File: src/rtl/dff_bank_arbiter.sv
// Round-robin arbiter that grants one of NREQ requesters burst write access to a shared WIDTH-bit register.
// Optional macro ARB_LOCK_EN adds a lock input that holds the grant past MAX_BURST.
module dff_bank_arbiter #(
    parameter int NREQ      = 4,
    parameter int WIDTH     = 8,
    parameter int MAX_BURST = 4
) (
    input  logic                    clk,
    input  logic                    clear,
    input  logic [NREQ-1:0]         req,
    input  logic [NREQ*WIDTH-1:0]   d_in,
`ifdef ARB_LOCK_EN
    input  logic                    lock,
`endif
    output logic [NREQ-1:0]         gnt,
    output logic                    busy,
    output logic [2:0]              owner,
    output logic [WIDTH-1:0]        q,
    output logic [WIDTH-1:0]        qbar
);

    localparam int          IW      = (NREQ > 1) ? $clog2(NREQ) : 1;
    localparam logic [3:0]  MAX_CNT = 4'(MAX_BURST);

    typedef enum logic {IDLE = 1'b0, OWN = 1'b1} state_t;

    // Handshake: req[i] is both request and write-valid; a write happens on
    // every edge where gnt[i] is set and req[i] is high.

    state_t             state, state_n;
    logic [NREQ-1:0]    gnt_n;
    logic [IW-1:0]      owner_r, owner_n;
    logic [IW-1:0]      last_owner, last_owner_n;
    logic [3:0]         count, count_n;
    logic [WIDTH-1:0]   q_n;
    logic [WIDTH-1:0]   slice [NREQ];
    logic [IW-1:0]      cand;
    logic [IW-1:0]      winner;
    logic               found;
    logic               hold;

`ifdef ARB_LOCK_EN
    assign hold = lock;
`else
    assign hold = 1'b0;
`endif

    always_comb begin
        for (int i = 0; i < NREQ; i++) begin
            slice[i] = d_in[i*WIDTH +: WIDTH];
        end
    end

    // Search starts just above the last owner so it lands at lowest priority.
    always_comb begin
        winner = last_owner;
        found  = 1'b0;
        cand   = '0;
        for (int k = 1; k <= NREQ; k++) begin
            cand = IW'((int'(last_owner) + k) % NREQ);
            if (!found && req[cand]) begin
                found  = 1'b1;
                winner = cand;
            end
        end
    end

    always_comb begin
        state_n      = state;
        gnt_n        = gnt;
        owner_n      = owner_r;
        last_owner_n = last_owner;
        count_n      = count;
        q_n          = q;
        case (state)
            IDLE: begin
                gnt_n = '0;
                if (found) begin
                    gnt_n[winner] = 1'b1;
                    owner_n       = winner;
                    count_n       = 4'd0;
                    state_n       = OWN;
                end
            end
            OWN: begin
                if (req[owner_r]) begin
                    q_n = slice[owner_r];
                    if ((count + 4'd1) >= MAX_CNT) begin
                        count_n = MAX_CNT;
                        if (!hold) begin
                            gnt_n        = '0;
                            last_owner_n = owner_r;
                            state_n      = IDLE;
                        end
                    end else begin
                        count_n = count + 4'd1;
                    end
                end else begin
                    gnt_n        = '0;
                    last_owner_n = owner_r;
                    state_n      = IDLE;
                end
            end
            default: begin
                state_n = IDLE;
                gnt_n   = '0;
            end
        endcase
    end

    always_ff @(posedge clk) begin
        if (clear) begin
            state      <= IDLE;
            gnt        <= '0;
            owner_r    <= '0;
            last_owner <= IW'(NREQ - 1);
            count      <= 4'd0;
            q          <= '0;
        end else begin
            state      <= state_n;
            gnt        <= gnt_n;
            owner_r    <= owner_n;
            last_owner <= last_owner_n;
            count      <= count_n;
            q          <= q_n;
        end
    end

    // qbar is derived from q so the pair can never disagree.
    assign qbar  = ~q;
    assign busy  = |gnt;
    assign owner = 3'(owner_r);

endmodule

File: config.mk
export PLATFORM = asap7
export DESIGN_NAME = dff_bank_arbiter
export DESIGN_NICKNAME = d
export VERILOG_FILES = /design/src/rtl/dff_bank_arbiter.sv
export SDC_FILE = /design/constraint.sdc
export NUM_CORES = 1
export LEC_CHECK = 0
export ABC_CLOCK_PERIOD_IN_PS = 330
export BUFFER_PORTS_ARGS = -buffer_cell BUFx2_ASAP7_75t_R
export CAP_MARGIN = 10
export CORE_AREA = 1 1 9.2 9.4
export CORNER = TC
export CTS_BUF_LIST = BUFx16f_ASAP7_75t_R
export DETAILED_ROUTE_END_ITERATION = 16
export DIE_AREA = 0 0 10.2 10.4
export HOLD_SLACK_MARGIN = 10.0
export PLACE_DENSITY = 0.62
export SLEW_MARGIN = 10
export SYNTH_ARGS = -nofsm -noshare
export SYNTH_HDL_FRONTEND = slang
export SYNTH_SLANG_ARGS = --single-unit
File: constraint.sdc
# times in ps, capacitances in fF
create_clock -name clk -period 330 [get_ports clk]
set_clock_uncertainty 15 [all_clocks]
set_input_delay 0 -clock clk [delete_from_list [all_inputs] [get_ports clk]]
set_output_delay 0 -clock clk [all_outputs]
set_load 2 [all_outputs]
==> flow_summary.yaml, run 1 <==
synthesis:
  synth-seq-cells: 20
  syn_inst: 176
  yosysTopAreaCellShare_pct: 29.81
  synth_compound_area_share_pct: 31.97
  synth_area_sq_um: 19.57
  yosys.area_share.simple_pct: 23.17
  synth_xor_area_share_pct: 0
  yosys-top-cells-area: "DFFHQNx1, OA211x2, NAND2x1"
  ys_warn_count: 1
  synth_top_area_cell: "DFFHQNx1"
  netlist-cell-type-count: 25
  synthesis.nets: 214
  synth_comb_area_leader: "compound AO/OA/AOI/OAI gates"
  syn_avg_cell_area_sq_um: 0.1112
  ys_seq_area_share_pct: 29.81
  synth_adder_area_share_pct: 0
floorplan:
  initial_utilization_pct: 29.62
  die_w_um: 10.20
  fp-row-count: 30
  die-area_sq_um: 106.1
  die_h_um: 10.40
  io-pin-count: 62
  core_sq_um: 66.05
worst_setup_path:
  crit_slowest_cell: "DFFHQNx1"
  critPathArrivalTime_ps: 311
  r2r_cells: 6
  slowest_delay_ps: 75
  r2r_start: "owner_r[0]"
  path_class: "reg -> reg"
  crit_path_end_kind: "register"
  crit_required_ps: 340
  worst_setup_path_start_kind: "register"
  crit_fanout: 19
  path_buf_inv: 2
  path_depth: 6
  rr_endpoint: "count[0]"
  path_cells: "INVx2 -> OA211x2 -> NOR3x1 -> BUFx3 -> AND3x1 -> OA21x2"
  r2r_slack_ps: 29
  cpLargestDelayFamily: "flip-flops"
global_routing:
  grt_pass1_wl_um: 709
  grt_max_degree: 35
  grt_pass1_vias: 1729
  gr-total-overflow: 0
  grt.total_usage_pct: 5.308
detailed_routing:
  top_layer_used: "M5"
  vias: 1706
  first_iter_violations: 31
  ant_nets: 0
  drc: 0
  wl_m3_um: 213
  via_per_inst: 5.764
  route.layer.m2.wl_um: 153
  m4_length_um: 32
  wl_um: 448
  wl_per_cell_um: 1.514
  firstDrtPassIters: 4
timing:
  drv_slew: 0
  hold_viol_final: 0
  fmax_mhz: 3326
  setup-violations-final: 0
  worst_slew_pin_slew_ps: 104.4
  fin_crit_ps: 300.7
  relSlewSlack_pct: 67.38
  setup_tns_ps: 0
  finalCritPeriodShare_pct: 91.11
  grt_setup_unrepaired: "no"
layout:
  drive_above_1_share_pct: 47.03
  syn_to_final_growth_pct: 34.50
  final_cell_area_sq_um: 26.32
  final_common_cell: "BUFx2"
  diodes: 0
  nets: 275
  final_cell_mix: "BUFx2, INVx1, OA211x2"
clocking:
  cts_sinks: 20
  clk_pin_slew_ps: 11
  cts_root_buffer: "BUFx16f"
  cts_tree: "done"
  cts_setup_buffers: 0
  cts_buffers: 3
  h-tree-depth: 1
  clock_latency_ps: 37
  clockBufferDepth: 2
worst_hold_path:
  whs_path_depth: 5
  holdPathEnd: "gnt[3]"
  min_path_type: "in -> reg"
  worstHoldStart: "req[3]"
power_and_ir_drop:
  peakVddDrop_v: 0.002411
  leakage_nw: 21.92
  p_per_area_nw_per_um2: 10380
outcome:
  status: "finished, final reports clean"
placed_design:
  place_congestion: 0.4983
  dp_hpwl_um: 357.8
  io_buffers: 60
  post_dp_cell_area_sq_um: 24.86
flow_run:
  drv_cap: 0
[worst max-delay path by stage]
stage / endpoint / from / slack [ps]
floorplan: count[1] / owner_r[1] / 60
global placement: count[0] / owner_r[0] / 28
detailed placement: count[0] / owner_r[0] / 27
CTS: count[0] / owner_r[0] / 31
global route: q[3] / owner_r[0] / 20
finish: count[0] / owner_r[0] / 29
[what timing repair did]
action	4_1_cts	5_1_grt
hold endpoints to repair	9	0
hold buffers	6	0
resized for setup	0	0
[worst register-to-register path, stage delays in order, from the launching register on]
cell and delay [ps]:
DFFHQNx1 75, INVx2 29, OA211x2 54, NOR3x1 18, BUFx3 44, AND3x1 33, OA21x2 21
[routing by layer]
metal	track usage, %	vias to the layer above
M6	0	0
M3	10.22	97
M1	-	704
M4	1.690	49
M2	10.20	856
M5	4.038	0
M7	0	-
[power by group]
part           switching, W   total, W  internal (W)
clock network     0.0000285  0.0000922     0.0000637
logic             0.0000447  0.0000885     0.0000438
registers        0.00000806  0.0000926     0.0000845
[through the flow]
stage                     hold WS, ps  power [W]  setup WS (ps)  util, %  instances
after floorplan                 8.013  0.0001597          60.48        -        176
after global placement          15.42  0.0001819          27.96    37.64        286
after detailed placement        15.31  0.0001820          26.76    37.64        286
after CTS                       10.50  0.0002748          31.09    39.85        296
after global routing            14.30  0.0002818          20.35    39.85        296
final                           11.00  0.0002733          29.33    39.85        296
[area by class of cell]
cell class | count | area (sq um)
clock buffer | 3 | 0.9623
timing repair buffer | 69 | 5.074
tie | 1 | 0.04374
clock inverter | 1 | 0.05832
fill | 348 | 39.73
tap | 60 | 1.750
inverter | 41 | 1.808
sequential | 20 | 5.832
multi-input combinational | 101 | 10.79
[logic make-up after synthesis]
family / after synthesis
other cells: 1
buf+inv: 54
simple gates: 48
compound gates: 53
flops: 20
[flip-flops by register name, indices dropped and copies added (netlist names)]
| signal | flops |
|---|---|
| q | 8 |
| state | 1 |
| last_owner | 2 |
| gnt | 4 |
| count | 3 |
| owner_r | 2 |
[cells in the mapped netlist]
cell type  count
NOR3x1         1
AO21x1         4
OR5x1          2
OA211x2       27
INVx1         40
AND4x1         1
AND3x1         3
OAI21x1        9
OAI22x1        4
OA21x2         4
OR4x1          3
AND2x2         2
AOI21x1        3
AO221x1        1
NAND3x1        2
TIELOx1        1
NAND2x1       24
OA31x2         1
OR3x1          6
BUFx2         11
NOR2x1         1
BUFx6f         2
INVx2          1
DFFHQNx1      20
OR2x2          3
(Power assumes the default switching activity.)
==> inputs of run 2 (changes only) <==
MAX_ROUTING_LAYER = M5   (was unset)
==> run 2 against run 1 <==
Effect of this change: global-route usage rose by 1.9 points; non-clock buffer count unchanged; sequential power barely moved; die area stayed put; sequential cell count unchanged; power rose by 0.12%; wire length rose by 2.0%; register-to-register slack barely moved; worst hold slack improved by 0.80 ps; sequential share of layout area unchanged; first-iteration DRC count down 52%; worst setup slack got worse by 0.11 ps; critical path type unchanged; critical endpoint is now q[1].
==> flow_summary.yaml, run 2 (synthesis results as in run 1) <==
timing:
  setup_tns_ps: 0
  hold_viol_final: 0
  relSlewSlack_pct: 69.41
  worst_slew_pin_slew_ps: 97.88
  fmax_mhz: 3325
  setup-violations-final: 0
  drv_slew: 0
  fin_crit_ps: 300.8
  finalCritPeriodShare_pct: 91.15
  grt_setup_unrepaired: "no"
layout:
  post-route-util_pct: 39.85
  largestRegisters: "q x8, gnt x4, count x3"
  regMostFlops: "q"
  final_common_cell: "BUFx2"
  drive_above_1_share_pct: 47.03
  syn_to_final_growth_pct: 34.50
  fill_cells: 371
  final_cell_mix: "BUFx2, INVx1, OA211x2"
  nets: 275
  diodes: 0
  largest_register_ffs: 8
worst_setup_path:
  cp_common_cell: "OA211x2"
  path_cells: "INVx2 -> OA211x2 -> NOR3x1 -> BUFx3 -> OAI21x1 -> OA211x2"
  crit_slowest_cell: "DFFHQNx1"
  crit_required_ps: 347
  slowest_delay_ps: 76
  crit_fanout: 19
  worst_setup_path_start_kind: "register"
  crit_path_end_kind: "register"
  critPathArrivalTime_ps: 318
  path_class: "reg -> reg"
detailed_routing:
  drc: 0
  ant_nets: 0
  firstDrtPassIters: 2
  m4_length_um: 19
  route.layer.m2.wl_um: 173
  wl_per_cell_um: 1.544
  first_iter_violations: 15
  via_per_inst: 5.703
  wl_m3_um: 213
  wl_um: 457
  vias: 1688
power_and_ir_drop:
  peakVddDrop_v: 0.002334
  leakage_nw: 21.92
  switching_share_pct: 29.80
  combinationalPowerShare_pct: 32.4
  seqPwrFrac_pct: 33.8
  p_int_w: 0.0001920
  p_sw_w: 0.00008154
  power_frac_clock_pct: 33.7
  p_per_area_nw_per_um2: 10400
floorplan:
  die_w_um: 10.20
  fp-row-count: 30
  initial_utilization_pct: 29.62
  die-area_sq_um: 106.1
  die_h_um: 10.40
  core_sq_um: 66.05
  io-pin-count: 62
placed_design:
  place_congestion: 0.5479
  io_buffers: 60
  dp_hpwl_um: 360.7
global_routing:
  grt_max_degree: 35
  grt.total_usage_pct: 7.179
  grt_pass1_vias: 1765
  gr-total-overflow: 0
  grt_pass1_wl_um: 748
worst_hold_path:
  min_path_type: "in -> reg"
clocking:
  h-tree-depth: 1
  clk_pin_slew_ps: 10
  cts_setup_buffers: 0
  cts_buffers: 3
  clockBufferDepth: 2
  cts_root_buffer: "BUFx16f"
  holdBufCountCts: 6
  clock_latency_ps: 36
  cts-resized-gates: 0
  cts_sinks: 20
  cts_tree: "done"
outcome:
  status: "finished, final reports clean"
flow_run:
  drv_cap: 0
==> run 2: power groups by stage <==
stage,Combinational (W),Sequential [W],Clock [W]
2_1_floorplan,0.0000670,0.0000927,0
3_3_place_gp,0.0000877,0.0000942,0
3_5_place_dp,0.0000878,0.0000943,0
4_1_cts,0.0000893,0.0000927,0.0000930
5_1_grt,0.0000933,0.0000933,0.0000959
6_report,0.0000887,0.0000926,0.0000923
==> run 2: cell type report <==
type                            count  area [sq um]  area share [%]
Multi-Input combinational cell    101         10.79           41.00
Clock inverter                      1       0.05832          0.2216
Timing Repair Buffer               69         5.074           19.28
Tap cell                           60         1.750           6.648
Tie cell                            1       0.04374          0.1662
Sequential cell                    20         5.832           22.16
Clock buffer                        3        0.9623           3.657
Inverter                           41         1.808           6.870
==> run 2: metal layers <==
metal / track usage [%] / vias up / share of wire (%)
M1: - / 704 / -
M2: 10.90 / 856 / 38
M3: 10.71 / 79 / 47
M4: 1.140 / 49 / 4.2
M5: 4.351 / 0 / 11
M6: - / 0 / 0
M7: - / - / 0
==> run 2: path summary, 6_finish.rpt <==
check,slack (ps),depth (start not counted),start,end
setup reg to reg,29,6,owner_r[0],q[1]
hold reg to reg,42,1,gnt[3],gnt[3]
setup / recovery,29,6,owner_r[0],q[1]
hold / removal,12,5,req[3],gnt[3]
==> run 2: critical path: cells and delay by family (launching register included) <==
kind,cells,cell delay [ps]
buffers and inverters,2,74
AOI/OAI and AO/OA,3,108
and+or+nand+nor,1,19
DFF,1,76
==> run 2: through the flow <==
| step | area (sq um) | worst slack (ps) | instances | total power (W) | hold slack [ps] |
|---|---|---|---|---|---|
| 3_3_place_gp | 24.86 | 28.32 | 286 | 0.0001819 | 15.43 |
| 3_5_place_dp | 24.86 | 23.77 | 286 | 0.0001821 | 15.25 |
| 5_1_grt | 26.32 | 18.01 | 296 | 0.0002825 | 14.57 |
| 6_report | 26.32 | 29.22 | 296 | 0.0002736 | 11.80 |
| 4_1_cts | 26.32 | 28.34 | 296 | 0.0002750 | 10.86 |
| 2_1_floorplan | 19.57 | 60.48 | 176 | 0.0001597 | 8.013 |
